## src/rtl/mm_seq.sv

```systemverilog
// rtl/mm_seq.sv - matrix-multiply tile sequencer; optional PPU-stall counter under MM_SEQ_PERF_EN
`ifndef INT4_VSQ
`define INT4_VSQ 2'd3
`endif

module mm_seq #(
  parameter int B_STEPS   = 16,
  parameter int K_STEPS   = 4,
  parameter int ROW_MAX   = 32,
  parameter int COL_MAX   = 32,
  parameter int B_KSTRIDE = 512,
  parameter int A_AW      = 7,
  parameter int B_AW      = 11
) (
  input  logic                         i_clk,
  input  logic                         i_rst,
  input  logic                         i_start,
  input  logic [1:0]                   i_mode,
  input  logic [$clog2(ROW_MAX)-1:0]   i_row_tiles,
  input  logic [$clog2(COL_MAX)-1:0]   i_col_tiles,
  input  logic                         i_abort,
  input  logic                         i_ppu_ready,
  output logic                         o_busy,
  output logic [1:0]                   o_mode,
  output logic                         o_findmax,
  output logic [A_AW-1:0]              o_a_addr,
  output logic [B_AW-1:0]              o_b_addr,
  output logic                         o_mac_en,
  output logic                         o_psum_clr,
  output logic                         o_acc_we,
  output logic [$clog2(B_STEPS)-1:0]   o_acc_addr,
  output logic                         o_ppu_start,
  output logic                         o_tile_done,
  output logic                         o_mtrx_done,
  output logic [31:0]                  o_stall_cnt
);

  localparam int BW = $clog2(B_STEPS);
  localparam int KW = $clog2(K_STEPS);
  localparam int RW = $clog2(ROW_MAX);
  localparam int CW = $clog2(COL_MAX);

  typedef enum logic [1:0] {
    IDLE = 2'd0,
    MAX  = 2'd1,
    CALC = 2'd2
  } state_t;

  state_t          state, state_nxt;
  logic [BW-1:0]   b_cnt;
  logic [KW-1:0]   a_cnt;
  logic [CW-1:0]   col_cnt;
  logic [RW-1:0]   row_cnt;
  logic [1:0]      mode_q;
  logic [RW-1:0]   row_tiles_q;
  logic [CW-1:0]   col_tiles_q;
  logic            ppu_start_q;
  logic            tile_done_q;
  logic            mtrx_done_q;

  logic busy, b_last, a_last, col_last, row_last, at_l, issue, start_go, final_step;

  assign busy       = (state != IDLE);
  assign b_last     = (b_cnt == BW'(B_STEPS - 1));
  assign a_last     = (a_cnt == KW'(K_STEPS - 1));
  assign col_last   = (col_cnt == col_tiles_q);
  assign row_last   = (row_cnt == row_tiles_q);
  assign at_l       = b_last && a_last;
  // The last step of a tile waits for the PPU; every other step issues unconditionally.
  assign issue      = busy && !(at_l && !i_ppu_ready);
  assign start_go   = (state == IDLE) && i_start && !i_abort;
  assign final_step = issue && at_l && col_last && row_last;

  // State register.
  always_ff @(posedge i_clk) begin
    if (i_rst) state <= IDLE;
    else       state <= state_nxt;
  end

  // Next-state logic; abort overrides everything.
  always_comb begin
    state_nxt = state;
    if (i_abort) begin
      state_nxt = IDLE;
    end else begin
      case (state)
        IDLE: if (i_start) state_nxt = (i_mode == `INT4_VSQ) ? CALC : MAX;
        MAX:  if (final_step) state_nxt = CALC;
        CALC: if (final_step) state_nxt = IDLE;
        default: state_nxt = IDLE;
      endcase
    end
  end

  // Job parameters are captured once per start so the caller may change them mid-job.
  always_ff @(posedge i_clk) begin
    if (i_rst) begin
      mode_q      <= '0;
      row_tiles_q <= '0;
      col_tiles_q <= '0;
    end else if (start_go) begin
      mode_q      <= i_mode;
      row_tiles_q <= i_row_tiles;
      col_tiles_q <= i_col_tiles;
    end
  end

  // Nested step counters; the final step wraps every counter, which also rearms MAX->CALC.
  always_ff @(posedge i_clk) begin
    if (i_rst || i_abort || start_go) begin
      b_cnt   <= '0;
      a_cnt   <= '0;
      col_cnt <= '0;
      row_cnt <= '0;
    end else if (issue) begin
      if (!b_last) begin
        b_cnt <= b_cnt + 1'b1;
      end else begin
        b_cnt <= '0;
        if (!a_last) begin
          a_cnt <= a_cnt + 1'b1;
        end else begin
          a_cnt <= '0;
          if (!col_last) begin
            col_cnt <= col_cnt + 1'b1;
          end else begin
            col_cnt <= '0;
            row_cnt <= row_last ? '0 : row_cnt + 1'b1;
          end
        end
      end
    end
  end

  // Completion pulses, registered one cycle after the last step of a tile issues.
  always_ff @(posedge i_clk) begin
    if (i_rst || i_abort) begin
      ppu_start_q <= 1'b0;
      tile_done_q <= 1'b0;
      mtrx_done_q <= 1'b0;
    end else begin
      ppu_start_q <= issue && at_l;
      tile_done_q <= issue && at_l && (state == CALC);
      mtrx_done_q <= final_step && (state == CALC);
    end
  end

`ifdef MM_SEQ_PERF_EN
  logic [31:0] stall_q;

  // Counts cycles lost waiting on the PPU at the last step; saturates rather than wraps.
  always_ff @(posedge i_clk) begin
    if (i_rst || start_go) begin
      stall_q <= '0;
    end else if (busy && at_l && !i_ppu_ready && (stall_q != 32'hFFFF_FFFF)) begin
      stall_q <= stall_q + 32'd1;
    end
  end

  assign o_stall_cnt = stall_q;
`else
  assign o_stall_cnt = '0;
`endif

  assign o_busy      = busy;
  assign o_mode      = mode_q;
  assign o_findmax   = (state == MAX);
  assign o_mac_en    = issue;
  assign o_acc_we    = issue;
  assign o_psum_clr  = busy && (a_cnt == '0);
  assign o_acc_addr  = b_cnt;
  assign o_a_addr    = A_AW'(a_cnt) + A_AW'(row_cnt) * A_AW'(K_STEPS);
  assign o_b_addr    = B_AW'(b_cnt) + B_AW'(col_cnt) * B_AW'(B_STEPS) + B_AW'(a_cnt) * B_AW'(B_KSTRIDE);
  assign o_ppu_start = ppu_start_q;
  assign o_tile_done = tile_done_q;
  assign o_mtrx_done = mtrx_done_q;

endmodule

```

## config.mk

```make
export PLATFORM = ihp-sg13g2
export DESIGN_NAME = mm_seq
export DESIGN_NICKNAME = d
export VERILOG_FILES = /design/src/rtl/mm_seq.sv
export SDC_FILE = /design/constraint.sdc
export NUM_CORES = 1
export LEC_CHECK = 0
export BUFFER_PORTS_ARGS = -buffer_cell sg13g2_buf_4
export CORE_MARGIN = 22
export CORE_UTILIZATION = 51
export DETAILED_ROUTE_END_ITERATION = 6
export PLACE_DENSITY = 0.82
export SETUP_SLACK_MARGIN = 0.15
export SYNTH_ARGS = -nofsm -noshare
export SYNTH_HDL_FRONTEND = slang
export SYNTH_SLANG_ARGS = --single-unit
```

## constraint.sdc

```tcl
create_clock -name i_clk -period 1.47 [get_ports i_clk]
set_input_delay 0.3675 -clock i_clk [delete_from_list [all_inputs] [get_ports i_clk]]
set_output_delay 0.3675 -clock i_clk [all_outputs]
set_load 0.05 [all_outputs]
```

==> reports/metrics.yaml, run 1 <==
synth:
  syn_area_mm2: 0.00348
  yosysWarnings: 1
  syn_area_per_cell_um2: 14.3
  synth_cells: 244
  synth.ff_latch_count: 33
  synth-seq-area-share: 0.464
  ys_types: 27
sta:
  timing.final.crit_share: 0.891
  fanout_violations: 0
  finClkSkew_ns: 0.00522
  worst_slew_pin_slew_ns: 0.300
  maxSlewViolCount: 0
  tns_ns: 0
  rsz0062_at_grt: "yes"
  setup_viol: 0
  clock.fmax_mhz: 764
  period_minus_slack_ns: 1.31
  slew_headroom: 0.880
  finalHoldViolCount: 0
global_route:
  grt_pass1_vias: 1782
  antenna_found_initial: 0
  grt_max_degree: 9
  grt_pass1_wl_um: 11800
  grt_overflow: 0
  grtUsageTotal: 0.0678
routing:
  wire_per_inst_um: 21.7
  via_per_inst: 5.05
  detail-route-antenna-nets: 0
  dr_wl_metal4_um: 194
  drtIter0Drc: 139
  top_layer: "Metal5"
  drc: 0
  routed_wl_um: 7650
  wl_metal3_um: 3550
  first_pass_iters: 4
  wl_metal2_um: 3900
  vias: 1784
finish:
  fillers: 298
  regArea_mm2: 0.00163
  layout-drive-gt1-share: 0.218
  mostFrequentLayoutCells: "buf_4 (55), tiehi (33), nand2_1 (32), tielo (32), dfrbpq_1 (27)"
  layout_commonest_cell: "buf_4"
  finalCoreUtilization: 0.725
  finalNetCount: 365
  multi_input_area_mm2: 0.00149
  area_growth_pct: 36.4
  antenna_cells: 0
clock_tree:
  h-tree-depth: 3
  clk_latency_ns: 0.22
  cts-root-buf: "buf_4"
  cts_hold_buf: 0
  clockBufferDepth: 2
  cts_tree: "built"
  clk_pin_slew_worst_paths_ns: 0.04
  cts_buffers: 9
  clock_sinks: 33
placement:
  place.gp.congestion: 0.542
  post-dp-hpwl_um: 6160
  portBuffers: 48
critical_path:
  endpoint_kind: "output port"
  r2r_slack_ns: 0.19
  worstSetupStartpointType: "flip-flop"
  crit_fanout: 3
  critPathKind: "reg -> out"
  r2r-end: "state[1]"
  rr_worst_depth: 7
  timing.rr.start: "o_acc_addr[3]"
  required_ns: 1.10
  cp.arrival_ns: 0.94
min_path:
  hp-start: "i_rst"
  min_path_type: "in -> reg"
  hold_depth: 2
  hold_end: "row_tiles_q[4]"
pwr:
  power_density_mw_per_mm2: 410
  p_leak_nw: 143
  vdd_drop_max_uv: 4410
die:
  die_height_um: 127
  die_x_um: 127
  rows: 21
  coreArea_mm2: 0.00655
  die_area_mm2: 0.0160
  tapCellCount: 0
  start_util: 0.532
  ios: 81
job:
  cap_violations: 0
status:
  status: "finished clean"
## per-layer routing
layer	vias up	GRT usage
Metal1	958	-
Metal2	786	0.175
Metal3	38	0.105
Metal4	2	0
Metal5	-	0
## state kept, by name (all words and copies together), names as in the netlist
signal / count
o_mode: 2
a_cnt: 2
col_cnt: 5
o_acc_addr: 4
row_cnt: 5
o_tile_done: 1
col_tiles_q: 5
o_ppu_start: 1
o_mtrx_done: 1
state: 2
row_tiles_q: 5
## where the power goes
| part | internal [mW] | switching [mW] |
|---|---|---|
| clock | 0.238 | 0.219 |
| sequential | 1.24 | 0.00832 |
| combinational | 0.0642 | 0.183 |
| total | 1.54 | 0.411 |
## final cells by class
| cell class | count | area share |
|---|---|---|
| Timing Repair Buffer | 79 | 0.200 |
| Sequential cell | 33 | 0.342 |
| Clock buffer | 9 | 0.0275 |
| Multi-Input combinational cell | 152 | 0.313 |
| Clock inverter | 7 | 0.00802 |
| Tie cell | 65 | 0.0993 |
| Inverter | 8 | 0.00916 |
## cell usage after synthesis (all sizes together)
master / n / area (um2)
xor2: 7 / 102
tielo: 1 / 7.26
buf: 49 / 356
nor3: 13 / 125
nor2b: 1 / 9.07
nand2b: 2 / 18.1
a22oi: 4 / 43.4
dfrbpq: 33 / 1620
xnor2: 9 / 131
a21oi: 16 / 145
a221oi: 1 / 14.5
tiehi: 1 / 7.26
and3: 2 / 25.4
nand3: 14 / 127
or2: 4 / 36.3
nand4: 8 / 87.1
a21o: 2 / 25.4
nand3b: 4 / 50.8
nand2: 33 / 240
nor2: 17 / 123
o21ai: 9 / 81.6
or3: 2 / 27.2
nor4: 3 / 32.7
inv: 8 / 43.5
and2: 1 / 9.07
## critical path, stage by stage, from the launching register on
cell      delay [ns]
dfrbpq_2        0.20
nand4_1         0.11
buf_2           0.11
nor3_2          0.11
nor2_2          0.09
buf_8           0.10
## per-stage QoR
step	power [mW]	hold WS, ns	instance area [um2]	instances	worst slack [ns]
after floorplan	1.45	0.278	3980	307	0.00365
after global placement	1.49	0.294	4410	321	0.178
after detailed placement	1.49	0.302	4410	321	0.133
after CTS	1.95	0.283	4660	345	0.139
after global routing	2.03	0.271	4750	353	0.0649
final	1.95	0.288	4750	353	0.161
## repair_timing
item                                    4_1_cts  5_1_grt
endpoints found under the hold margin         0        0
pin swaps                                     1        7
setup buffers                                 8        8
endpoints found under the setup margin        4       13
resized for setup                             4        8
## worst max-delay path by stage
stage | start | slack, ns | to | depth (start not counted)
3_3_place_gp | i_rst | 0.18 | row_cnt[1] | 6
4_1_cts | o_acc_addr[3] | 0.14 | o_mac_en | 5
3_5_place_dp | i_ppu_ready | 0.13 | state[1] | 6
2_1_floorplan | o_acc_addr[0] | 0.004 | o_mac_en | 4
5_1_grt | o_acc_addr[3] | 0.06 | o_mac_en | 5
6_report | o_acc_addr[3] | 0.16 | o_mac_en | 5
## kinds of logic after synthesis
group | synth area share
compound gates | 0.0890
flops | 0.464
other cells | 0.00417
xor+xnor | 0.0667
buf+inv | 0.115
simple gates | 0.261
No activity file was read; power rests on OpenSTA's default activity.
==> run 2, diff against run 1 <==
CELL_PAD_IN_SITES_DETAIL_PLACEMENT = 1   (was not set)
CELL_PAD_IN_SITES_GLOBAL_PLACEMENT = 1   (was not set)
CORE_UTILIZATION = 38   (was 51)
PLACE_DENSITY = not set   (was 0.82)
PLACE_DENSITY_LB_ADDON = 0.1   (was not set)
==> run 2 against run 1 <==
Utilization decreased by 20 points; clock-buffer cell count is the same; sequential share of layout area decreased by 0.13 points; register-to-register slack got worse by 0.05 ns; flip-flop and latch count did not move; via count is 1.9% lower; first-iteration DRC count is 24% lower; combinational power grew 5%; final area is 0.38% higher; power up 0.95%; final cell count rose by 0.28%; critical endpoint is now state[1].
==> reports/metrics.yaml, run 2 (same netlist as run 1, synthesis figures left out) <==
pwr:
  p_sw_frac: 0.213
  p_leak_nw: 255
  combPwrFrac: 0.132
  p_int_mw: 1.55
  power_density_mw_per_mm2: 413
  switching_power_mw: 0.420
  vdd_drop_max_uv: 3500
  clkPwrFrac: 0.236
  seqPwrFrac: 0.632
finish:
  antenna_cells: 0
  finalNetCount: 366
  layout-drive-gt1-share: 0.209
  fin_cells: 354
  layout_commonest_cell: "buf_4"
  mostFrequentLayoutCells: "buf_4 (58), tiehi (33), nand2_1 (32), tielo (32)"
  area_growth_pct: 36.9
critical_path:
  crit_fanout: 5
  rr_worst_depth: 8
  crit_end: "state[1]"
  slowest_delay_ns: 0.19
  critPathSlowestCell: "dfrbpq_2"
  r2r-end: "state[1]"
  cp-startpoint: "o_acc_addr[0]"
  crit_chain: "nand4_1 -> buf_2 -> buf_1 -> buf_8 -> nor3_2 -> nand4_1 -> or3_1 -> a221oi_1"
  r2r_slack_ns: 0.14
  cp.arrival_ns: 1.42
  timing.rr.start: "o_acc_addr[0]"
  critPathKind: "reg -> reg"
  cp_common_cell: "nand4_1"
  endpoint_kind: "flip-flop"
  required_ns: 1.55
  worstSetupStartpointType: "flip-flop"
routing:
  drtIter0Drc: 105
  via_per_inst: 4.94
  drc: 0
  first_pass_iters: 4
  detail-route-antenna-nets: 0
  routed_wl_um: 8300
  wire_per_inst_um: 23.5
  vias: 1750
global_route:
  grt_overflow: 0
  grtUsageTotal: 0.0598
  grt_pass1_wl_um: 12800
  antenna_found_initial: 0
  grt_pass1_vias: 1903
  grt_max_degree: 9
sta:
  clock.fmax_mhz: 749
  finClkSkew_ns: 0.00471
  maxSlewViolCount: 0
  worst_slew_pin_slew_ns: 0.224
  period_minus_slack_ns: 1.33
  fanout_violations: 0
  finalHoldViolCount: 0
  tns_ns: 0
  timing.final.crit_share: 0.908
  slew_headroom: 0.911
  setup_viol: 0
  timing.final.ws_setup_ns: 0.135
  rsz0062_at_grt: "yes"
clock_tree:
  cts_tree: "built"
  h-tree-depth: 3
  clk_pin_slew_worst_paths_ns: 0.04
  cts_buffers: 9
  cts-root-buf: "buf_4"
  cts_hold_buf: 0
  clock_sinks: 33
  clk_latency_ns: 0.22
  clockBufferDepth: 2
min_path:
  hp-start: "i_rst"
  min_path_type: "in -> reg"
die:
  coreArea_mm2: 0.00903
  die_area_mm2: 0.0195
  start_util: 0.386
  ios: 81
  die_height_um: 140
  tapCellCount: 0
  die_x_um: 140
  rows: 25
placement:
  post-dp-hpwl_um: 6580
  place_ws_ns: 0.116
  dpl.cell_count: 323
  portBuffers: 48
  place.gp.congestion: 0.544
status:
  status: "finished clean"
job:
  cap_violations: 0
-- run 2: cell types whose count changed in the layout (fill, tap and decap cells not counted), sizes merged --
cell  delta
buf      +1
-- run 2: critical path: cells and delay by family (launching register included) --
kind	cells	cell delay (ns)
AOI/OAI and AO/OA	1	0.12
buffers and inverters	3	0.27
DFF	1	0.19
and+or+nand+nor	4	0.61
-- run 2: power by group through the flow --
stage | Sequential [mW] | Clock, mW | Combinational, mW
2_1_floorplan | 1.26 | 0 | 0.188
6_report | 1.24 | 0.464 | 0.260
4_1_cts | 1.24 | 0.484 | 0.244
3_5_place_dp | 1.26 | 0 | 0.236
3_3_place_gp | 1.26 | 0 | 0.233
5_1_grt | 1.24 | 0.526 | 0.283
-- run 2: worst min path at each step --
stage                   to  slack (ns)  cells past startpoint
2_1_floorplan  o_tile_done        0.28                      1
3_3_place_gp     o_mode[1]        0.29                      2
3_5_place_dp     o_mode[0]        0.30                      2
4_1_cts          o_mode[0]        0.28                      2
5_1_grt          o_mode[0]        0.26                      2
6_report         o_mode[0]        0.29                      2
-- run 2: repair_timing --
action / in CTS / in global routing
resized for setup: 8 / 4
setup endpoints to repair: 5 / 8
setup buffers: 6 / 9
pin swaps: 3 / 5
-- run 2: routing by layer --
| metal | vias up | global-route usage | wire length (um) |
|---|---|---|---|
| Metal5 | - | 0 | 0 |
| Metal4 | 0 | 0 | 26 |
| Metal3 | 6 | 0.0932 | 3670 |
| Metal2 | 788 | 0.153 | 4610 |
| Metal1 | 956 | - | - |
-- run 2: per-stage QoR --
| step | utilization | area, um2 | power [mW] | hold WS [ns] |
|---|---|---|---|---|
| 6_report | 0.528 | 4770 | 1.97 | 0.292 |
| 5_1_grt | 0.528 | 4770 | 2.05 | 0.264 |
| 4_1_cts | 0.518 | 4670 | 1.97 | 0.282 |
| 3_5_place_dp | 0.490 | 4420 | 1.49 | 0.297 |
| 3_3_place_gp | 0.490 | 4420 | 1.49 | 0.295 |
| 2_1_floorplan | - | 3980 | 1.45 | 0.278 |
-- run 2: cell type report --
cell class	count	area, um2
fill	669	4260
sequential	33	1630
multi-input combinational	152	1470
timing repair buffer	80	987
tie	65	472
clock buffer	9	131
inverter	8	43.5
clock inverter	7	38.1
==> run 3, diff against run 2 <==
TNS_END_PERCENT = 20   (was not set)
clock period = 1.3 ns   (was 1.47 ns; I/O delays follow)
==> run 3 against run 2 <==
Clock skew fell by 0.0015 ns; worst setup slack worse by 0.12 ns; highest routed layer unchanged; combinational power increased by 13%; global-route usage up 0.062 points; critical path depth down 3; first-iteration DRC count decreased by 21%; routed wire length rose by 0.72%; clock power up 12%; non-clock buffer count is 6 higher.
==> reports/metrics.yaml, run 3 (same netlist as run 1, synthesis figures left out) <==
finish:
  fillers: 647
  layout-drive-gt1-share: 0.242
  mostFrequentLayoutCells: "buf_4 (57), tiehi (33), nand2_1 (32), tielo (32), dfrbpq_1 (26)"
  layout_commonest_cell: "buf_4"
  area_growth_pct: 40.9
  antenna_cells: 0
  finalNetCount: 372
die:
  die_x_um: 140
  die_area_mm2: 0.0195
  start_util: 0.386
  die_height_um: 140
  coreArea_mm2: 0.00903
  tapCellCount: 0
  ios: 81
  rows: 25
sta:
  worst_slew_pin_slew_ns: 0.207
  timing.final.crit_share: 0.987
  finalHoldViolCount: 0
  holdWs_ns: 0.247
  finClkSkew_ns: 0.00318
  setup_viol: 0
  fanout_violations: 0
  slew_headroom: 0.917
  maxSlewViolCount: 0
  clock.fmax_mhz: 780
  rsz0062_at_grt: "yes"
  period_minus_slack_ns: 1.28
critical_path:
  r2r_slack_ns: 0.08
  required_ns: 0.98
  worstSetupStartpointType: "flip-flop"
  crit_chain: "nand4_1 -> buf_2 -> nor3_2 -> nor2_2 -> buf_4"
  slowest_delay_ns: 0.20
  endpoint_kind: "output port"
  critPathKind: "reg -> out"
  cp.arrival_ns: 0.96
  crit_fanout: 3
  critPathSlowestCell: "dfrbpq_2"
clock_tree:
  cts_tree: "built"
  h-tree-depth: 3
  clk_pin_slew_worst_paths_ns: 0.04
  clockBufferDepth: 2
  clk_latency_ns: 0.23
  cts-root-buf: "buf_4"
  clock_sinks: 33
  cts_buffers: 9
global_route:
  grt_overflow: 0
  grt_pass1_wl_um: 12700
  grt_pass1_vias: 1926
  antenna_found_initial: 0
  grt_max_degree: 9
  grtUsageTotal: 0.0604
routing:
  via_per_inst: 4.97
  detail-route-antenna-nets: 0
  drtIter0Drc: 83
  first_pass_iters: 6
  drc: 0
  routed_wl_um: 8360
  vias: 1790
  wire_per_inst_um: 23.2
job:
  cap_violations: 0
pwr:
  power_density_mw_per_mm2: 453
  p_leak_nw: 251
  total_power_mw: 2.22
  vdd_drop_max_uv: 3700
placement:
  portBuffers: 48
  post-dp-hpwl_um: 6750
  place.gp.congestion: 0.541
min_path:
  min_path_type: "in -> reg"
status:
  status: "finished clean"
[run 3: final cells by class]
class,count,area [um2],area share
Clock inverter,7,38.1,0.00776
Timing Repair Buffer,86,1090,0.223
Tie cell,65,472,0.0961
Clock buffer,9,131,0.0266
Inverter,8,56.2,0.0115
Sequential cell,33,1630,0.332
Multi-Input combinational cell,152,1490,0.304
[run 3: repair_timing]
| action | 4_1_cts | 5_1_grt |
|---|---|---|
| hold buffers | 0 | 0 |
| cloned | 0 | 0 |
| setup buffers | 5 | 6 |
| pin swaps | 2 | 11 |
| gates resized for setup | 4 | 24 |
| endpoints found under the setup margin | 13 | 29 |
[run 3: report_power, final]
part | switching (mW) | internal [mW]
Combinational | 0.211 | 0.0823
Clock | 0.252 | 0.269
Sequential | 0.00888 | 1.40
Total | 0.472 | 1.75
[run 3: final timing paths]
check,end,from,cells past startpoint
worst max-delay path,o_acc_we,o_acc_addr[0],5
worst min-delay path,row_tiles_q[4],i_rst,2
worst max register to register,row_cnt[0],o_acc_addr[0],8
worst min register to register,o_tile_done,state[0],1
[run 3: stage by stage]
stage	utilization	worst slack [ns]	instances	setup TNS, ns	area [um2]
2_1_floorplan	-	-0.119	307	-0.119	3980
3_3_place_gp	0.498	0.0905	333	0	4500
3_5_place_dp	0.498	0.0678	333	0	4500
4_1_cts	0.522	0.0192	354	0	4710
5_1_grt	0.544	-0.0692	360	-0.146	4910
6_report	0.544	0.0173	360	0	4910
[run 3: worst max-delay path: cells and delay by family, from the launching register on]
family                 cells  cell delay (ns)
AND/OR/NAND/NOR            3             0.30
flip-flops                 1             0.20
buffers and inverters      2             0.23
[run 3: per-layer routing]
metal | track usage | up-vias | wire [um]
Metal2 | 0.150 | 805 | 4390
Metal4 | 0 | 0 | 45
Metal1 | - | 971 | -
Metal5 | 0 | - | 0
Metal3 | 0.0981 | 14 | 3930
